--- config.mk ---
export PLATFORM = asap7
export DESIGN_NAME = ddr_burst_wr_ctrl_flat
export DESIGN_NICKNAME = d
export VERILOG_FILES = /design/src/rtl/ddr_ctrl_pkg.sv /design/src/rtl/ddr_burst_wr_ctrl_if.sv /design/src/rtl/ddr_addr_gen.sv /design/src/rtl/ddr_burst_wr_ctrl.sv /design/src/flat_wrapper.sv
export SDC_FILE = /design/constraint.sdc
export NUM_CORES = 1
export LEC_CHECK = 0
export BUFFER_PORTS_ARGS = -buffer_cell BUFx2_ASAP7_75t_R
export CORE_AREA = 1 1 20.6 20.8
export CORNER = TC
export DETAILED_ROUTE_END_ITERATION = 8
export DIE_AREA = 0 0 21.6 21.8
export HOLD_SLACK_MARGIN = 10.0
export SYNTH_ARGS = -nofsm -noshare
export SYNTH_HDL_FRONTEND = slang
export SYNTH_HIERARCHICAL = 1
export SYNTH_MINIMUM_KEEP_SIZE = 0
export SYNTH_SLANG_ARGS = --single-unit
export TNS_END_PERCENT = 1
--- constraint.sdc ---
# times in ps, capacitances in fF
create_clock -name ui_clk -period 1150 [get_ports ui_clk]
set_input_delay 115 -clock ui_clk [delete_from_list [all_inputs] [get_ports ui_clk]]
set_output_delay 115 -clock ui_clk [all_outputs]
set_load 2 [all_outputs]
--- src/rtl/ddr_ctrl_pkg.sv ---
// Shared types and helpers for the DDR (MIG native app) burst controllers.
// Contents: one-hot controller state encoding, app_cmd opcodes, counter width helper.
package ddr_ctrl_pkg;

  typedef enum logic [2:0] {
    ST_IDLE   = 3'b001,
    ST_WR_REQ = 3'b010,
    ST_WRITE  = 3'b100
  } state_t;

  localparam logic [2:0] APP_CMD_WR = 3'b000;
  localparam logic [2:0] APP_CMD_RD = 3'b001;

  // Width that holds 0..max_beats inclusive (max_beats is a power of 2).
  function automatic int unsigned cnt_width(input int unsigned max_beats);
    return $clog2(max_beats) + 1;
  endfunction

endpackage

--- src/rtl/ddr_burst_wr_ctrl_if.sv ---
// MIG native app interface (command + write-data channels).
// master: controller side (drives cmd/en/addr/wdf_*), slave: MIG side (drives rdy/wdf_rdy).
interface ddr_burst_wr_ctrl_if #(
  parameter int unsigned DATA_W = 256,
  parameter int unsigned ADDR_W = 29,
  parameter int unsigned MASK_W = DATA_W / 8
);
  logic              app_rdy;
  logic [2:0]        app_cmd;
  logic              app_en;
  logic [ADDR_W-1:0] app_addr;
  logic              app_wdf_rdy;
  logic [DATA_W-1:0] app_wdf_data;
  logic              app_wdf_wren;
  logic              app_wdf_end;
  logic [MASK_W-1:0] app_wdf_mask;

  modport master (
    input  app_rdy, app_wdf_rdy,
    output app_cmd, app_en, app_addr, app_wdf_data, app_wdf_wren, app_wdf_end, app_wdf_mask
  );

  modport slave (
    output app_rdy, app_wdf_rdy,
    input  app_cmd, app_en, app_addr, app_wdf_data, app_wdf_wren, app_wdf_end, app_wdf_mask
  );
endinterface

--- src/rtl/ddr_addr_gen.sv ---
// Circular frame address generator shared by the DDR read and write controllers.
// Ports: clk, rst_n (async active-low), step (advance by ADDR_STEP), sync (restart at
// FRAME_BASE, wins over step), addr (current command address).
module ddr_addr_gen #(
  parameter int unsigned ADDR_W      = 29,
  parameter int unsigned ADDR_STEP   = 8,
  parameter int unsigned FRAME_BASE  = 0,
  parameter int unsigned FRAME_WORDS = 786432
) (
  input  logic              clk,
  input  logic              rst_n,
  input  logic              step,
  input  logic              sync,
  output logic [ADDR_W-1:0] addr
);

  localparam logic [ADDR_W-1:0] BASE_A = ADDR_W'(FRAME_BASE);
  localparam logic [ADDR_W-1:0] LAST_A = ADDR_W'(FRAME_BASE + FRAME_WORDS - ADDR_STEP);
  localparam logic [ADDR_W-1:0] STEP_A = ADDR_W'(ADDR_STEP);

  // Address register: sync restart has priority, last slot of the frame wraps to base.
  always_ff @(posedge clk or negedge rst_n) begin
    if (!rst_n) begin
      addr <= BASE_A;
    end else if (sync) begin
      addr <= BASE_A;
    end else if (step) begin
      addr <= (addr == LAST_A) ? BASE_A : addr + STEP_A;
    end
  end

endmodule

--- src/rtl/ddr_burst_wr_ctrl.sv ---
// Arbitrated DDR write-burst controller on the MIG native app interface.
// Ports: ui_clk, rst_n; wr_start/wr_len burst request; frame_sync address restart;
// data_req/wr_ddr_data/wr_ddr_mask FWFT source pull; wr_req/wr_ack arbiter handshake;
// wr_done completion pulse; wr_busy; app (MIG master side).
// Command and data beats are counted separately so stalls on either channel are absorbed.
module ddr_burst_wr_ctrl
  import ddr_ctrl_pkg::*;
#(
  parameter int unsigned DATA_W      = 256,
  parameter int unsigned ADDR_W      = 29,
  parameter int unsigned MASK_W      = DATA_W / 8,
  parameter int unsigned BURST_MAX   = 64,
  parameter int unsigned ADDR_STEP   = 8,
  parameter int unsigned FRAME_BASE  = 0,
  parameter int unsigned FRAME_WORDS = 786432,
  localparam int unsigned CNT_W      = cnt_width(BURST_MAX)
) (
  input  logic              ui_clk,
  input  logic              rst_n,
  input  logic              wr_start,
  input  logic [CNT_W-1:0]  wr_len,
  input  logic              frame_sync,
  output logic              data_req,
  input  logic [DATA_W-1:0] wr_ddr_data,
  input  logic [MASK_W-1:0] wr_ddr_mask,
  output logic              wr_req,
  input  logic              wr_ack,
  output logic              wr_done,
  output logic              wr_busy,
  ddr_burst_wr_ctrl_if.master app
);

  localparam logic [CNT_W-1:0] LEN_MAX = CNT_W'(BURST_MAX);

  state_t            state;
  logic [CNT_W-1:0]  len_r;
  logic [CNT_W-1:0]  data_cnt;
  logic [CNT_W-1:0]  cmd_cnt;
  logic [CNT_W-1:0]  data_cnt_nx;
  logic [CNT_W-1:0]  cmd_cnt_nx;
  logic              sync_pend;
  logic              en_r;
  logic              wren_r;
  logic              beat_acc;
  logic              cmd_acc;
  logic              done_now;
  logic              done_nx;
  logic              addr_sync;
  logic [ADDR_W-1:0] addr;

  assign beat_acc    = wren_r & app.app_wdf_rdy;
  assign cmd_acc     = en_r & app.app_rdy;
  assign data_cnt_nx = data_cnt + CNT_W'(beat_acc);
  assign cmd_cnt_nx  = cmd_cnt + CNT_W'(cmd_acc);
  assign done_now    = (data_cnt == len_r) && (cmd_cnt == len_r);
  assign done_nx     = (data_cnt_nx == len_r) && (cmd_cnt_nx == len_r);

  // Restart immediately outside WRITE; inside WRITE defer to the exit cycle.
  assign addr_sync = ((state != ST_WRITE) && frame_sync) ||
                     ((state == ST_WRITE) && done_now && (sync_pend || frame_sync));

  ddr_addr_gen #(
    .ADDR_W      (ADDR_W),
    .ADDR_STEP   (ADDR_STEP),
    .FRAME_BASE  (FRAME_BASE),
    .FRAME_WORDS (FRAME_WORDS)
  ) u_addr_gen (
    .clk   (ui_clk),
    .rst_n (rst_n),
    .step  (cmd_acc),
    .sync  (addr_sync),
    .addr  (addr)
  );

  // Controller FSM with registered handshake outputs.
  always_ff @(posedge ui_clk or negedge rst_n) begin
    if (!rst_n) begin
      state     <= ST_IDLE;
      len_r     <= '0;
      data_cnt  <= '0;
      cmd_cnt   <= '0;
      sync_pend <= 1'b0;
      wr_req    <= 1'b0;
      wr_done   <= 1'b0;
      en_r      <= 1'b0;
      wren_r    <= 1'b0;
    end else begin
      wr_done <= 1'b0;
      case (state)
        ST_IDLE: begin
          if (wr_start && (wr_len != '0)) begin
            state  <= ST_WR_REQ;
            len_r  <= (wr_len > LEN_MAX) ? LEN_MAX : wr_len;
            wr_req <= 1'b1;
          end
        end
        ST_WR_REQ: begin
          if (wr_ack) begin
            state  <= ST_WRITE;
            wr_req <= 1'b0;
            wren_r <= 1'b1;
            en_r   <= 1'b1;
          end
        end
        ST_WRITE: begin
          data_cnt <= data_cnt_nx;
          cmd_cnt  <= cmd_cnt_nx;
          wren_r   <= (data_cnt_nx < len_r);
          // A command may only go out alongside or after its own data beat.
          en_r     <= (cmd_cnt_nx < len_r) && (cmd_cnt_nx <= data_cnt_nx);
          wr_done  <= done_nx && !done_now;
          if (frame_sync) begin
            sync_pend <= 1'b1;
          end
          if (done_now) begin
            state     <= ST_IDLE;
            data_cnt  <= '0;
            cmd_cnt   <= '0;
            sync_pend <= 1'b0;
          end
        end
        default: state <= ST_IDLE;
      endcase
    end
  end

  assign wr_busy          = (state == ST_WRITE);
  assign data_req         = beat_acc;
  assign app.app_cmd      = APP_CMD_WR;
  assign app.app_en       = en_r;
  assign app.app_addr     = addr;
  assign app.app_wdf_data = wr_ddr_data;
  assign app.app_wdf_wren = wren_r;
  assign app.app_wdf_end  = wren_r;
  assign app.app_wdf_mask = wr_ddr_mask;

endmodule

--- src/flat_wrapper.sv ---
// flat-port wrapper written by rule: the top's interface ports become plain ports
module ddr_burst_wr_ctrl_flat import ddr_ctrl_pkg::*;
#(
  parameter int unsigned DATA_W      = 256,
  parameter int unsigned ADDR_W      = 29,
  parameter int unsigned MASK_W      = DATA_W / 8,
  parameter int unsigned BURST_MAX   = 64,
  parameter int unsigned ADDR_STEP   = 8,
  parameter int unsigned FRAME_BASE  = 0,
  parameter int unsigned FRAME_WORDS = 786432,
  localparam int unsigned CNT_W      = cnt_width(BURST_MAX)
)
  (ui_clk, rst_n, wr_start, wr_len, frame_sync, data_req, wr_ddr_data, wr_ddr_mask, wr_req, wr_ack, wr_done, wr_busy, app_app_rdy, app_app_wdf_rdy, app_app_cmd, app_app_en, app_app_addr, app_app_wdf_data, app_app_wdf_wren, app_app_wdf_end, app_app_wdf_mask);
  ddr_burst_wr_ctrl_if #(.DATA_W(DATA_W), .ADDR_W(ADDR_W), .MASK_W(MASK_W)) app_i ();
  input  logic ui_clk;
  input  logic rst_n;
  input  logic wr_start;
  input  logic [CNT_W-1:0] wr_len;
  input  logic frame_sync;
  output logic data_req;
  input  logic [DATA_W-1:0] wr_ddr_data;
  input  logic [MASK_W-1:0] wr_ddr_mask;
  output logic wr_req;
  input  logic wr_ack;
  output logic wr_done;
  output logic wr_busy;
  input wire logic [$bits(app_i.app_rdy)-1:0] app_app_rdy;
  input wire logic [$bits(app_i.app_wdf_rdy)-1:0] app_app_wdf_rdy;
  output wire logic [$bits(app_i.app_cmd)-1:0] app_app_cmd;
  output wire logic [$bits(app_i.app_en)-1:0] app_app_en;
  output wire logic [$bits(app_i.app_addr)-1:0] app_app_addr;
  output wire logic [$bits(app_i.app_wdf_data)-1:0] app_app_wdf_data;
  output wire logic [$bits(app_i.app_wdf_wren)-1:0] app_app_wdf_wren;
  output wire logic [$bits(app_i.app_wdf_end)-1:0] app_app_wdf_end;
  output wire logic [$bits(app_i.app_wdf_mask)-1:0] app_app_wdf_mask;
  assign app_i.app_rdy = app_app_rdy;
  assign app_i.app_wdf_rdy = app_app_wdf_rdy;
  assign app_app_cmd = app_i.app_cmd;
  assign app_app_en = app_i.app_en;
  assign app_app_addr = app_i.app_addr;
  assign app_app_wdf_data = app_i.app_wdf_data;
  assign app_app_wdf_wren = app_i.app_wdf_wren;
  assign app_app_wdf_end = app_i.app_wdf_end;
  assign app_app_wdf_mask = app_i.app_wdf_mask;
  ddr_burst_wr_ctrl #(.DATA_W(DATA_W), .ADDR_W(ADDR_W), .MASK_W(MASK_W), .BURST_MAX(BURST_MAX), .ADDR_STEP(ADDR_STEP), .FRAME_BASE(FRAME_BASE), .FRAME_WORDS(FRAME_WORDS)) u_core (.ui_clk(ui_clk), .rst_n(rst_n), .wr_start(wr_start), .wr_len(wr_len), .frame_sync(frame_sync), .data_req(data_req), .wr_ddr_data(wr_ddr_data), .wr_ddr_mask(wr_ddr_mask), .wr_req(wr_req), .wr_ack(wr_ack), .wr_done(wr_done), .wr_busy(wr_busy), .app(app_i));
endmodule
--- asap7_excerpts/config.mk ---
# Excerpt of asap7/config.mk
# The design's config.mk overrides what is set with ?=.
export DONT_USE_CELLS          = *x1p*_ASAP7* *xp*_ASAP7*
export DONT_USE_CELLS          += SDF* ICG*
export MIN_ROUTING_LAYER       ?= M2
export MIN_CLK_ROUTING_LAYER   ?= M4
export MAX_ROUTING_LAYER       ?= M7
--- asap7_excerpts/tech.lef ---
# Excerpt of asap7/lef/asap7_tech_1x_201209.lef
LAYER M2
  TYPE ROUTING ;
  DIRECTION HORIZONTAL ;
  WIDTH 0.018 ;
  PITCH 0.045 0.036 ;
END M2
LAYER M3
  TYPE ROUTING ;
  DIRECTION VERTICAL ;
  PITCH 0.036 ;
  WIDTH 0.018 ;
END M3
LAYER M4
  TYPE ROUTING ;
  DIRECTION HORIZONTAL ;
  PITCH 0.048 ;
  WIDTH 0.024 ;
END M4
LAYER M5
  TYPE ROUTING ;
  DIRECTION VERTICAL ;
  PITCH 0.048 ;
  WIDTH 0.024 ;
END M5
LAYER M6
  TYPE ROUTING ;
  DIRECTION HORIZONTAL ;
  PITCH 0.064 ;
  WIDTH 0.032 ;
END M6
LAYER M7
  TYPE ROUTING ;
  DIRECTION VERTICAL ;
  PITCH 0.064 ;
  WIDTH 0.032 ;
  TYPE ROUTING ;
  DIRECTION VERTICAL ;
END M7
# Excerpt of asap7/lef/asap7sc7p5t_28_R_1x_220121a.lef
SITE asap7sc7p5t
  CLASS CORE ;
  SIZE 0.054 BY 0.270 ;
END asap7sc7p5t
--- asap7_excerpts/setRC.tcl ---
# Excerpt of asap7/setRC.tcl
# Resistance in kohm and capacitance in fF, per um of wire. Final timing uses extracted values instead.
set_layer_rc -layer M2 -resistance 4.62311E-02 -capacitance 1.84542E-01
set_layer_rc -layer M3 -resistance 3.63251E-02 -capacitance 1.53955E-01
set_layer_rc -layer M4 -resistance 2.03083E-02 -capacitance 1.89434E-01
set_layer_rc -layer M5 -resistance 1.93005E-02 -capacitance 1.71593E-01
set_layer_rc -layer M6 -resistance 1.18619E-02 -capacitance 1.76146E-01
set_layer_rc -layer M7 -resistance 1.25311E-02 -capacitance 1.47030E-01
set_wire_rc -signal -resistance 3.23151E-02 -capacitance 1.73323E-01
set_wire_rc -clock -resistance 5.13971E-02 -capacitance 1.44549E-01
--- asap7_excerpts/cells.lib ---
/* An excerpt, not the whole library; the values are those that the flow read. Cells: for some kinds
   of gate, the type with the most instances after synthesis (run 1). Some cells of the worst setup
   path after layout (run 1) are included. Some of that path's arcs have their delay table, with
   only the index points near the path's slews and loads. Of an arc's conditions, only those that
   set its delay on the path are kept. Units and nominal conditions, the same in each file, are
   given once. Other cells, attributes and tables are omitted. */
/* asap7/lib/NLDM/asap7sc7p5t_AO_RVT_TT_nldm_211120.lib.gz */
library (asap7sc7p5t_AO_RVT_TT_nldm_211120) {
  delay_model : table_lookup;
  capacitive_load_unit (1,ff);
  leakage_power_unit : "1pW";
  time_unit : "1ps";
  voltage_unit : "1V";
  input_threshold_pct_fall : 50;
  input_threshold_pct_rise : 50;
  nom_temperature : 25;
  nom_voltage : 0.7;
  output_threshold_pct_fall : 50;
  output_threshold_pct_rise : 50;
  slew_lower_threshold_pct_fall : 10;
  slew_lower_threshold_pct_rise : 10;
  slew_upper_threshold_pct_fall : 90;
  slew_upper_threshold_pct_rise : 90;
  operating_conditions (PVT_0P7V_25C) {
    process : 1;
    temperature : 25;
    voltage : 0.7;
  }
  lu_table_template (delay_template_7x7_x1) {
    variable_1 : input_net_transition;
    variable_2 : total_output_net_capacitance;
  }
  cell (AO222x2_ASAP7_75t_R) {
    area : 0.17496;
    pin (Y) {
      direction : output;
      function : "(A1 * A2) + (B1 * B2) + (C1 * C2)";
      timing () {
        related_pin : "A2";
        timing_sense : positive_unate;
        timing_type : combinational;
        when : "(A1 * B1 * !B2 * C1 * !C2)";
        cell_fall (delay_template_7x7_x1) {
          index_1 ("10, 20");
          index_2 ("1.44, 2.88, 5.76");
          values ( \
            "44.8763, 49.3274, 56.2701", \
            "47.1198, 51.5539, 58.5441" \
          );
        }
      }
    }
    pin (A1) {
      direction : input;
      capacitance : 0.547959;
    }
    pin (A2) {
      direction : input;
      capacitance : 0.514666;
    }
    pin (B1) {
      direction : input;
      capacitance : 0.544398;
    }
    pin (B2) {
      direction : input;
      capacitance : 0.499046;
    }
    pin (C1) {
      direction : input;
      capacitance : 0.589144;
    }
    pin (C2) {
      direction : input;
      capacitance : 0.545787;
    }
  }
}
/* asap7/lib/NLDM/asap7sc7p5t_INVBUF_RVT_TT_nldm_220122.lib.gz */
library (asap7sc7p5t_INVBUF_RVT_TT_nldm_211120) {
  lu_table_template (delay_template_7x7_x1) {
    variable_1 : input_net_transition;
    variable_2 : total_output_net_capacitance;
  }
  cell (BUFx2_ASAP7_75t_R) {
    area : 0.0729;
    leakage_power () {
      value : 136.426;
    }
    pin (Y) {
      direction : output;
      function : "A";
    }
    pin (A) {
      direction : input;
      capacitance : 0.534279;
    }
  }
  cell (INVx1_ASAP7_75t_R) {
    area : 0.04374;
    leakage_power () {
      value : 51.1588;
    }
    pin (Y) {
      direction : output;
      function : "!A";
      timing () {
        related_pin : "A";
        timing_sense : negative_unate;
        timing_type : combinational;
        cell_fall (delay_template_7x7_x1) {
          index_1 ("80, 160, 320");
          index_2 ("11.52, 23.04");
          values ( \
            "68.0362, 105.158", \
            "92.1292, 134.491", \
            "124.678, 182.428" \
          );
        }
      }
    }
    pin (A) {
      direction : input;
      capacitance : 0.619928;
    }
  }
}
/* asap7/lib/NLDM/asap7sc7p5t_SEQ_RVT_TT_nldm_220123.lib */
library (asap7sc7p5t_SEQ_RVT_TT_nldm_220123) {
  lu_table_template (delay_template_7x7) {
    variable_1 : input_net_transition;
    variable_2 : total_output_net_capacitance;
  }
  cell (DFFASRHQNx1_ASAP7_75t_R) {
    area : 0.37908;
    leakage_power () {
      value : 288.555;
    }
    pin (QN) {
      direction : output;
      function : "IQN";
      timing () {
        related_pin : "CLK";
        timing_sense : non_unate;
        timing_type : rising_edge;
        cell_fall (delay_template_7x7) {
          index_1 ("20, 40");
          index_2 ("2.88, 5.76, 11.52");
          values ( \
            "72.3062, 85.7377, 107.359", \
            "77.9739, 91.4094, 113.046" \
          );
        }
      }
    }
    pin (CLK) {
      direction : input;
      capacitance : 0.462899;
    }
    pin (D) {
      direction : input;
      capacitance : 0.561679;
    }
    pin (RESETN) {
      direction : input;
      capacitance : 0.73979;
    }
    pin (SETN) {
      direction : input;
      capacitance : 1.07945;
    }
    ff (IQN,IQNN) {
      clear : "!SETN";
      clocked_on : "CLK";
      next_state : "!D";
      preset : "!RESETN";
    }
  }
}
/* asap7/lib/NLDM/asap7sc7p5t_SIMPLE_RVT_TT_nldm_211120.lib.gz */
library (asap7sc7p5t_SIMPLE_RVT_TT_nldm_211120) {
  lu_table_template (delay_template_7x7_x1) {
    variable_1 : input_net_transition;
    variable_2 : total_output_net_capacitance;
  }
  cell (AND2x2_ASAP7_75t_R) {
    area : 0.08748;
    pin (Y) {
      direction : output;
      function : "(A * B)";
      timing () {
        related_pin : "B";
        timing_sense : positive_unate;
        timing_type : combinational;
        cell_fall (delay_template_7x7_x1) {
          index_1 ("80, 160, 320");
          index_2 ("1.44, 2.88, 5.76, 11.52");
          values ( \
            "39.9316, 43.3393, 48.9381, 58.8166", \
            "52.7046, 56.5145, 62.5248, 72.6568", \
            "70.514, 74.9035, 81.5415, 92.181" \
          );
        }
      }
    }
    pin (A) {
      direction : input;
      capacitance : 0.483326;
    }
    pin (B) {
      direction : input;
      capacitance : 0.526322;
    }
  }
  cell (OR3x1_ASAP7_75t_R) {
    area : 0.08748;
    pin (Y) {
      direction : output;
      function : "(A) + (B) + (C)";
      timing () {
        related_pin : "A";
        timing_sense : positive_unate;
        timing_type : combinational;
        cell_fall (delay_template_7x7_x1) {
          index_1 ("20, 40, 80");
          index_2 ("0.72, 1.44");
          values ( \
            "29.6559, 33.2429", \
            "35.1281, 38.7962", \
            "43.2963, 47.0516" \
          );
        }
      }
    }
    pin (A) {
      direction : input;
      capacitance : 0.591509;
    }
    pin (B) {
      direction : input;
      capacitance : 0.553062;
    }
    pin (C) {
      direction : input;
      capacitance : 0.553348;
    }
  }
}
# Use of the excerpt's cells after synthesis (run 1)

Instances and area:

| library cell     | count | total area (um^2) |
|---|---|---|
| BUFx2            | 307   | 22.380 |
| INVx1            | 71    | 3.106 |
| DFFASRHQNx1      | 55    | 20.849 |
| OR3x1            | 43    | 3.762 |
| AND2x2           | 16    | 1.400 |
| AO222x2          | 1     | 0.175 |
| other types (36) | 252   | 27.892 |
| all cells        | 745   | 79.563 |

# Slew, load and delay along the final worst setup path (run 1)

With extracted wires. A load is pins plus wire; the timer also models wire resistance, so a delay can differ from the table's value at that load.

Path type: flip-flop to flip-flop
Clock arrival at the launching flip-flop: 61.3 ps

Arc by arc:

| library cell | pins      | edge in and out | wire delay to the input (ps) | slew at the input (ps) | fanout | output load (fF) | arc delay (ps) |
|---|---|---|---|---|---|---|---|
| DFFASRHQNx1  | CLK -> QN | rise -> fall    | 0.0                          | 31.7                   | 5      | 4.14             | 81.3 |
| OR3x1        | A -> Y    | fall -> fall    | 0.1                          | 48.1                   | 1      | 0.89             | 37.6 |
| AO222x2      | A2 -> Y   | fall -> fall    | 0.1                          | 13.9                   | 1      | 0.67             | 43.4 |
| OR3x1        | C -> Y    | fall -> fall    | 0.1                          | 12.8                   | 15     | 11.18            | 66.4 |
| AND2x2       | B -> Y    | fall -> fall    | 1.4                          | 86.0                   | 3      | 3.44             | 45.3 |
| NOR2x1       | A -> Y    | fall -> rise    | 0.2                          | 19.2                   | 9      | 10.39            | 49.6 |
| INVx1        | A -> Y    | rise -> fall    | 2.7                          | 99.5                   | 22     | 15.57            | 85.9 |
| AND2x2       | B -> Y    | fall -> fall    | 4.2                          | 126.2                  | 1      | 0.58             | 45.1 |
| AND5x1       | E -> Y    | fall -> fall    | 0.0                          | 11.7                   | 1      | 0.82             | 25.7 |
| AO21x1       | B -> Y    | fall -> fall    | 0.1                          | 9.8                    | 1      | 0.86             | 22.6 |

Arrival: 573.2 ps
Data required time: 1207.5 ps
Path slack: 634.3 ps

==> results of run 1 <==
power breakdown:
| part | leakage (nW) | total [mW] | internal [mW] | switching (mW) |
|---|---|---|---|---|
| Clock | 1.14 | 0.0333 | 0.0145 | 0.0188 |
| Sequential | 8.28 | 0.0650 | 0.0510 | 0.0140 |
| Combinational | 40.0 | 0.100 | 0.0494 | 0.0507 |
cell type report:
| cell class | instances | share of cell area, % |
|---|---|---|
| well taps | 146 | 6.307 |
| multi-input cells | 300 | 47.71 |
| flip-flops and latches | 55 | 30.89 |
| inverters | 71 | 4.600 |
| repair buffers | 48 | 5.227 |
| tie cells | 61 | 3.952 |
| clock buffers | 7 | 1.317 |
metal layers:
layer / up-vias / share of wire (%) / track usage (%)
M2: 2541 / 31 / 8.823
M4: 411 / 19 / 3.868
M6: 6 / 6.4 / 3.347
M3: 326 / 33 / 6.237
M7: - / 0 / 0
M5: 188 / 11 / 2.362
M1: 1687 / - / -
worst max path at each step:
stage          slack (ps)  cells past startpoint                         end                from
2_1_floorplan         748                     11  u_core/u_addr_gen/addr[13]   u_core/cmd_cnt[6]
3_3_place_gp          649                     10  u_core/u_addr_gen/addr[26]  u_core/data_cnt[5]
3_5_place_dp          645                      9  u_core/u_addr_gen/addr[28]   u_core/cmd_cnt[6]
4_1_cts               641                      9  u_core/u_addr_gen/addr[28]   u_core/cmd_cnt[6]
5_1_grt               620                     10  u_core/u_addr_gen/addr[28]   u_core/cmd_cnt[0]
6_report              634                      9  u_core/u_addr_gen/addr[28]   u_core/cmd_cnt[6]
cell usage in the layout (no fill, tap or decap), drive strengths merged, types with 10 or more instances in the layout:
master     count
INV           71
OR3           43
AND2          16
OA21          10
AND3          47
DFFASRHQN     55
OR4           16
NOR2          13
TIEHI         55
BUF           55
AO21          30
NAND2         11
OAI21         16
XNOR2         27
OR5           13
critical path, delay by kind of cell, from the launching register on:
kind,cells,cell delay [ps]
and+or+nand+nor,6,270
AOI/OAI and AO/OA,2,66
DFF,1,81
buffers and inverters,1,86
kinds of logic (layout without fill, tap and decap cells):
kind of cell	after synthesis	count (layout)	share of synthesized area (%)
DFF	55	55	26.20
AOI/OAI and AO/OA	77	77	11.20
adders and majority gates	7	7	1.154
buffers and inverters	386	126	33.10
and+or+nand+nor	187	187	22.26
other	4	61	0.2199
xor gates and xnor gates	29	29	5.864
flip-flops by register name, summed over array words and instances, names as in the netlist:
signal / flops
u_core/u_addr_gen/addr: 26
u_core/len_r: 7
u_core/wr_done: 1
u_core/cmd_cnt: 7
u_core/app.app_en: 1
u_core/app.app_wdf_end: 1
u_core/sync_pend: 1
u_core/state: 3
u_core/wr_req: 1
u_core/data_cnt: 7
==> results.md, run 1 <==
- Final ANT Viol Nets: 0
- CTS HTree Levels: 2
- Placer Congestion: approximately 0.54
- Endpoint class of the critical path: register
- Dominant cells by area after synthesis: BUFx2 28%, DFFASRHQNx1 26%, XNOR2x2 5.2%, AND3x1 5.1%, OR3x1 4.7%
- Ant diodes: 0
- Maximum root-to-sink buffer count: 2
- Final Hold Viols: 0
- Slowest stage delay, CP: ~86 ps
- Ys flop type: DFFASRHQNx1
- Setup Buffers After CTS: 0
- Worst R2R Start: u_core/cmd_cnt[6]
- Worst Path Arrival: about 570 ps
- Worst hold start: u_core/wr_req
- Wire length on M2: roughly 590 µm
- Final Cell Area: a little under 70 µm²
- Hold worst-path end: u_core/wr_req
- Minimum clock period: just over 500 ps
- Root Driver: BUFx4
- IO Count: approximately 630
- Die Footprint: 470.9 µm²
- Largest area contributor in the netlist: BUFx2
- Cell Chain, Critical Path: OR3x1 > AO222x2 > OR3x1 > AND2x2 > NOR2x1 > INVx1 > AND2x2 > AND5x1 > AO21x1
- Area share of the largest cell type after synthesis: 28.13%
- Vias in the first global route: ~4600
- First-pass GRT wire length: approximately 2700 µm
- DP HPWL: 1476 µm
- PD cells: 2940 nW/µm²
- Slew margin rel.: 34.38%
- Worst-case reg-to-reg path depth: 9
- Total wire length: 1891 µm
- FF-to-FF End: u_core/u_addr_gen/addr[28]
- Worst Setup Path Type: register to register
- Gr usage total: about 4.6%
- Syn_area_per_cell: 0.1068 µm²
- CTS Buf Count: 5
- Die width: around 22 µm
- Non-filler cells, final: 688
- Placed cell areas: 66.62 µm²
- Setup slack after placement: 645.3 ps
- Mapped cell area: approximately 80 µm²
- Layout Skew: between 4 and 5 ps
- Total power draw: roughly 0.2 mW
- Drc violations: 0
- Seq/Total Area, Yosys: a little over a quarter
- Worst R2R Setup Slack: around 630 ps
- Initial DRC count: ~110
- Sink Count: 55
- Unrepaired setup endpoints after global routing: false
- Final setup fails: 0
- Register area: ~21 µm²
- WHS Path Cells: 1
- Hold Crit Class: register to register
- WL per Instance: approximately 2.7 µm
- CTS tree: built
- First-pass iteration count of the detailed router: 4
- Worst Tran Pin Value: 210.0 ps
- Leak: roughly 49 nW
- Asr flop ratio synth: 100.0%
- Core area: 385.3 µm²
- Status: completed
- Distinct cells, synth: 42
- Total grt overflow: 0
- Post-route worst setup slack: 634.3 ps
- M3 WL: a little over 600 µm
- Post-synth top cells: 307 x BUFx2, 71 x INVx1, 55 x DFFASRHQNx1, 46 x AND3x1, 43 x OR3x1
- Largest net degree at the start of global routing: 56
- FMAX: about 1900 MHz
- WHS: 56.98 ps
- Final period util: 44.84%
- Via density: 7.499
- Post-Route Setup TNS: 0 ps
- Footprint of the multi-input gates: ~32 µm²
- Final Max Tran Viols: 0
- # rows: 73
- Crit path required time: 1207 ps
- Worst-path fanout max: 22
- IO Port Bufs: 46
- Layout area overhead: -15.15%
- Top-count cell post-synth: BUFx2
- Fill count: about 1600
- Initial core utilization: between 20 and 25%
- Slowest-stage cell, CP: INVx1
- Placed cell count: roughly 680
- Routed wl M4: ~350 µm
- Cells after Synth: around 750
- Startpoint Class: register
- Max-Cap Viols: 0
- Maximum vdd drop: 0.8262 mV
- Clk slew on worst S/H paths: between 30 and 40 ps
- Die Span Y: ~22 µm
- Final Util: around 18%
- CTS Hold Bufs: 0
- Nets: approximately 840
- Yosys reg bits: between 50 and 60
- Synth warn: 34
- Share of cells above drive strength 1: between 20% and 30%
- Cells resized by post-CTS repair: 0
- Via count: ~5200
- Worst skew pair latency: 62 ps
(Power assumes the default switching activity.)
==> run 2, diff against run 1 <==
- clock period: 1150 -> 467 ps (I/O delays scaled with it)
==> run 2 against run 1 <==
Worst setup slack lost 560 ps. First-iteration DRC count grew 24%. Die area is the same. Flip-flop and latch count is the same. Combinational power grew to 2.5 times the previous value. Sequential share of layout area shrank 0.26 points. Fmax grew 31%. Register-to-register slack lost 560 ps. Wire length grew 2.0%. Clock-buffer cell count shrank 2. Clock skew shrank 0.49 ps. Critical endpoint is now u_core/u_addr_gen/addr[13]. Largest power group unchanged.
==> results.md, run 2 (same netlist as run 1, synthesis figures left out) <==
- Cells resized by post-CTS repair: 0 (unchanged)
- Minimum clock period: 395.0 ps (-120.6 ps)
- Status: completed
- Post-Route Setup TNS: 0 ps (unchanged)
- Setup slack after placement: 75.53 ps (-569.8 ps)
- Clk slew on worst S/H paths: 31 ps (about the same)
- Worst Path Arrival: 443 ps (-130 ps)
- Die width: 21.60 µm (unchanged)
- FMAX: 2531 MHz (+31%)
- Core area: 385.3 µm² (unchanged)
- Final Util: 17.67% (+0.15 points)
- Nets: 854 (+1.2%)
- Total grt overflow: 0 (unchanged)
- PD cells: 7090 nW/µm² (+140%)
- Post-route worst setup slack: 71.95 ps (-562.4 ps)
- Drc violations: 0 (unchanged)
- Die Footprint: 470.9 µm² (unchanged)
- Worst R2R Setup Slack: 72 ps (-562 ps)
- IO Count: 629 (unchanged)
- Initial core utilization: 20.65% (unchanged)
- Endpoint class of the critical path: register
- Root Driver: BUFx4
- Startpoint Class: register
- Final period util: 84.59% (+40 points)
- Slowest stage delay, CP: 82 ps (-4 ps)
- Layout area overhead: -14.42%
- Via count: 5201 (+0.81%)
- DP HPWL: 1501 µm (+1.7%)
- Placer Congestion: 0.5720 (+5.2%)
- CP Buf/Inv Count: 1 (unchanged)
- Most common cell after layout, fill and taps aside: INVx1
- Unrepaired setup endpoints after global routing: false
- Maximum vdd drop: 1.937 mV (+130%)
- Cell Chain, Critical Path: AND3x1 > INVx1 > AO222x2 > OR3x1 > AND2x2 > NOR2x1 > NOR2x1 > OR5x1 > XNOR2x2 > AND2x2
- Worst skew pair latency: 63 ps (about the same)
- WL per Instance: 2.764 µm (+0.55%)
- Final Hold Viols: 0 (unchanged)
- Final Max Tran Viols: 0 (unchanged)
- Routed wl M4: 356 µm (+1.4%)
- Ant diodes: 0 (unchanged)
- First-pass GRT wire length: 2697 µm (+0.94%)
- Total wire length: 1929 µm (+2.0%)
- Slew margin rel.: 42.41% (+8.0 points)
- Slowest-stage cell, CP: DFFASRHQNx1
- Worst-path fanout max: 6 (-73%)
- Largest Register: u_core/u_addr_gen/addr
- Max-Cap Viols: 0 (unchanged)
- Largest net degree at the start of global routing: 36 (-36%)
- Share of cells above drive strength 1: 26.81% (+1.4 points)
- Setup Buffers After CTS: 0 (unchanged)
- Leak: 50.08 nW (+1.4%)
- First-pass iteration count of the detailed router: 4 (unchanged)
- Worst Tran Pin Value: 184.3 ps (-25.70 ps)
- Most frequent cells in the layout: 71 x INVx1, 55 x DFFASRHQNx1, 55 x TIEHIx1
- Final setup fails: 0 (unchanged)
- Maximum root-to-sink buffer count: 2 (unchanged)
- Sink Count: 55 (unchanged)
- CTS HTree Levels: 2 (unchanged)
- Worst Setup Path Type: register to register
- # rows: 73 (unchanged)
- IO Port Bufs: 46 (unchanged)
- Layout Skew: 4.467 ps (-0.4944 ps)
- Initial DRC count: 141 (+24%)
- Vias in the first global route: 4603 (-0.32%)
- Hold Crit Class: input port to register
- Die Span Y: 21.80 µm (unchanged)
- M3 WL: 638 µm (+3.7%)
- Wire length on M2: 597 µm (+1.2%)
- Number of flip-flops in the largest register: 26 (unchanged)
- Crit path required time: 515 ps (-692 ps)
- Delay-heaviest family, CP: simple AND/OR/NAND/NOR gates
- Gr usage total: 4.661% (+0.092 points)
- CTS tree: built
- CTS Buf Count: 5 (unchanged)
- Via density: 7.451 (-0.63%)
- Final ANT Viol Nets: 0 (unchanged)
[run 2: path summary, 6_finish.rpt]
kind / depth (start not counted) / end / start
max in group asynchronous: 3 / u_core/u_addr_gen/addr[20] / rst_n
min reg2reg: 1 / u_core/wr_req / u_core/wr_req
min: 3 / u_core/len_r[4] / wr_len[4]
max: 10 / u_core/u_addr_gen/addr[13] / u_core/data_cnt[2]
max reg2reg: 10 / u_core/u_addr_gen/addr[13] / u_core/data_cnt[2]
min in group asynchronous: 2 / u_core/u_addr_gen/addr[23] / rst_n
[run 2: metal layers]
metal / track usage (%) / up-vias
M7: 0 / -
M6: 3.333 / 4
M5: 2.473 / 190
M4: 3.944 / 402
M3: 6.439 / 325
M2: 8.900 / 2574
M1: - / 1706
[run 2: where the power goes]
part	total (mW)	switching [mW]	internal, mW
clock	0.0692	0.0475	0.0216
combinational	0.254	0.129	0.125
sequential	0.160	0.0341	0.125
total	0.483	0.211	0.272
[run 2: timing repair]
action | in CTS | in global routing
endpoints found under the hold margin | 7 | 2
endpoints found under the setup margin | 0 | 0
hold buffers | 3 | 2
[run 2: layout make-up]
class                      instances  area, µm²
timing repair buffer              58      4.330
multi-input combinational        300      32.21
clock buffer                       5     0.5103
tap                              146      4.257
clock inverter                     2     0.1604
tie                               61      2.668
fill                            1586      317.2
sequential                        55      20.85
inverter                          71      3.106
[run 2: worst min-delay path: cells and delay by family]
family	cells	cell delay, ps
simple gates	1	14
buf+inv	1	16
compound gates	1	17
[run 2: stage by stage]
step | std cells | hold WS (ps) | instance area, µm² | power [mW]
floorplan | 802 | 20.03 | 82.06 | 0.4393
global placement | 686 | 57.34 | 67.05 | 0.4152
detailed placement | 686 | 57.88 | 67.05 | 0.4154
CTS | 696 | 10.32 | 67.94 | 0.4852
global route | 698 | 10.23 | 68.09 | 0.5043
finish | 698 | 13.05 | 68.09 | 0.4827
==> run 3, diff against run 2 <==
- ABC_AREA: unset -> 1
- CORE_AREA: 1 1 20.6 20.8 -> 1 1 20.8 21
- DIE_AREA: 0 0 21.6 21.8 -> 0 0 21.8 22
- clock period: 467 -> 330 ps (I/O delays scaled with it)
==> run 3 against run 2 <==
The flow now finishes with violations (negative setup slack). Global-route usage rose by 0.72 points. Utilization grew 3.6 points. Register-to-register slack worse by 76 ps. Synthesized cell count grew 5.5%. First-iteration DRC count is 26% lower. Clock-buffer cell count rose by 3. Sequential share of layout area down 5.4 points. Synthesized area rose by 8.1%. Critical endpoint unchanged. Largest power group unchanged.
==> results.md, run 3 <==
- IO Count: 629 (unchanged)
- Drc violations: 0 (unchanged)
- First-pass iteration count of the detailed router: 4 (unchanged)
- Largest net degree at the start of global routing: 24 (-33%)
- Slew margin rel.: 64.06% (+22 points)
- Root Driver: BUFx4
- Area share of the largest cell type after synthesis: 25.17% (-3.0 points)
- Mapped cell area: 86.02 µm² (+8.1%)
- Synth warn: 34 (unchanged)
- Most common cell after layout, fill and taps aside: INVx1
- Post-synth top cells: 297 x BUFx2, 72 x INVx1, 57 x NOR2x1, 55 x DFFASRHQNx1, 44 x NAND2x1
- PD cells: 11270 nW/µm² (+59%)
- Final period util: 101.2% (+17 points)
- Post-Route Setup TNS: -14.58 ps (-14.58 ps)
- Share of cells above drive strength 1: 39.00% (+12 points)
- IO Port Bufs: 46 (unchanged)
- Max-Cap Viols: 0 (unchanged)
- Gr usage total: 5.381% (+0.72 points)
- Seq/Total Area, Yosys: 24.24% (-2.0 points)
- Initial DRC count: 105 (-26%)
- Leak: 65.51 nW (+31%)
- First-pass GRT wire length: 3090 µm (+15%)
- Layout area overhead: -3.763%
- Non-filler cells, final: 828 (+19%)
- Final Hold Viols: 0 (unchanged)
- FMAX: 2995 MHz (+18%)
- Initial core utilization: 22.08% (+1.4 points)
- # rows: 73 (unchanged)
- Top-count cell post-synth: BUFx2
- Asr flop ratio synth: 100.0% (unchanged)
- Most frequent cells in the layout: 71 x INVx1, 67 x BUFx2, 66 x BUFx3
- Worst Path Arrival: 380 ps (-64 ps)
- Unrepaired setup endpoints after global routing: true
- Total power draw: 0.9326 mW (+93%)
- Crit. Startpoint: u_core/data_cnt[6]
- Hold Crit Class: input port to async pin
- Via density: 6.661 (-11%)
- Vias in the first global route: 4990 (+8.4%)
- Die Span Y: 22 µm (+0.92%)
- Layout Skew: 4.676 ps (+0.2096 ps)
- Dominant cells by area after synthesis: BUFx2 25%, DFFASRHQNx1 24%, NOR2x1 5.8%, NAND2x1 4.5%, XOR2x2 3.7%
- CTS Buf Count: 5 (unchanged)
- Status: complete, but fails checks
- DP HPWL: 1849 µm (+23%)
- Largest area contributor in the netlist: BUFx2
- Clk slew on worst S/H paths: 31 ps (about the same)
- Post-route worst setup slack: -3.871 ps (-75.83 ps)
- Crit path required time: 376 ps (-140 ps)
- Die width: 21.80 µm (+0.93%)
- Distinct cells, synth: 45 (+7.1%)
- Maximum vdd drop: 2.681 mV (+38%)
- Final ANT Viol Nets: 0 (unchanged)
- Yosys reg bits: 55 (unchanged)
- Ant diodes: 0 (unchanged)
- CTS tree: built
- Final Max Tran Viols: 0 (unchanged)
- Worst Tran Pin Value: 115.0 ps (-69.27 ps)
- Worst-path fanout max: 7 (+1)
- CTS HTree Levels: 2 (unchanged)
- Number of flip-flops in the largest register: 26 (unchanged)
- Placed cell count: 797 (+16%)
- Core area: 389.5 µm² (+1.1%)
- Sink Count: 55 (unchanged)
- Nets: 983 (+15%)
- Minimum clock period: 333.9 ps (-61.17 ps)
- Placer Congestion: 0.5544 (-3.1%)
- Total grt overflow: 0 (unchanged)
- Die Footprint: 479.6 µm² (+1.9%)
- Via count: 5515 (+6.0%)
- Ys flop type: DFFASRHQNx1
- Startpoint Class: register
- Maximum root-to-sink buffer count: 2 (unchanged)
- Total wire length: 2226 µm (+15%)
- Endpoint class of the critical path: register
- Worst R2R Start: u_core/data_cnt[6]
- Syn_area_per_cell: 0.1094 µm² (+2.5%)
- Largest Register: u_core/u_addr_gen/addr
- Worst skew pair latency: 62 ps (about the same)
- WL per Instance: 2.688 µm (-2.7%)
- Worst Setup Path Type: register to register
- Cells after Synth: 786 (+5.5%)
- Final setup fails: 6 (+6)
- Failing checks: negative setup slack
==> run 3: cell count changes in the layout (fill, tap and decap cells not counted), moves of 17 or more <==
cell / delta
NAND2x1: +32
NOR2x1: +44
XNOR2x2: -23
BUFx3: +59
NOR2x2: +17
AND3x1: -34
XOR2x2: +18
OR3x1: -35
==> run 3: metrics by stage <==
step                      util (%)  worst slack (ps)  hold slack, ps  instance area (µm²)
after floorplan                  -            -39.92           6.332                88.63
after global placement       20.46            -2.594           52.22                79.69
after detailed placement     20.46            -4.093           52.96                79.69
after CTS                    21.21            -3.822           10.76                82.62
after global routing         21.25            -14.74           10.12                82.79
final                        21.25            -3.871           11.10                82.79
==> run 3: kinds of logic after synthesis <==
kind of cell             after synthesis  share of synthesized area (%)
AO/OA/AOI/OAI                         96                          12.86
XOR/XNOR                              25                          4.695
adder cells (fa/ha/maj)                5                         0.7627
buffers and inverters                392                          31.05
flip-flops                            55                          24.24
other                                  4                         0.2034
AND/OR/NAND/NOR                      209                          26.19
==> run 3: timing repair <==
action | 4_1_cts | 5_1_grt
setup buffers | 2 | 1
setup endpoints to repair | 12 | 24
hold buffers | 20 | 0
resized for setup | 4 | 2
endpoints found under the hold margin | 32 | 0
cloned | 0 | 0
pin swaps | 2 | 1
==> run 3: critical path, stage by stage (launching register included) <==
cell and delay (ps):
DFFASRHQNx1 68, BUFx3 24, AND3x1 26, NOR2x1 12
OR4x1 39, OAI21x1 20, AND2x4 25, NOR2x2 19
INVx4 26, NAND2x2 14, NOR2x1 17, NOR2x1 15
NOR2x1 11
==> run 3: cell type report <==
type / count / area, µm²
clock buffers: 8 / 0.9331
inverters: 88 / 4.243
multi-input cells: 335 / 38.81
repair buffers: 135 / 11.02
tie cells: 61 / 2.668
fillers: 1656 / 306.8
well taps: 146 / 4.257
flip-flops and latches: 55 / 20.85
==> run 3: power breakdown <==
part / total [mW] / leakage, nW / internal (mW) / switching, mW
Sequential: 0.220 / 8.24 / 0.186 / 0.0345
Combinational: 0.597 / 56.1 / 0.288 / 0.309
Clock: 0.116 / 1.14 / 0.0509 / 0.0646
==> run 3: path summary, 6_finish.rpt <==
kind	end	slack, ps	depth (start not counted)
setup reg to reg	u_core/u_addr_gen/addr[13]	-4	12
min in group ui_clk	u_core/cmd_cnt[0]	13	3
setup / recovery	u_core/u_addr_gen/addr[13]	-4	12
max in group asynchronous	u_core/wr_done	236	5
hold reg to reg	u_core/wr_req	59	1
hold / removal	u_core/state[0]	11	4
==> run 3: routing by layer <==
metal | up-vias | part of all wire, % | track usage (%) | wire length [µm]
M1 | 1882 | - | - | -
M2 | 2686 | 32 | 10.34 | 712
M3 | 277 | 32 | 7.517 | 721
M4 | 436 | 16 | 4.211 | 365
M5 | 230 | 12 | 2.736 | 270
M6 | 4 | 7.0 | 4.093 | 155
M7 | - | 0 | 0 | 0
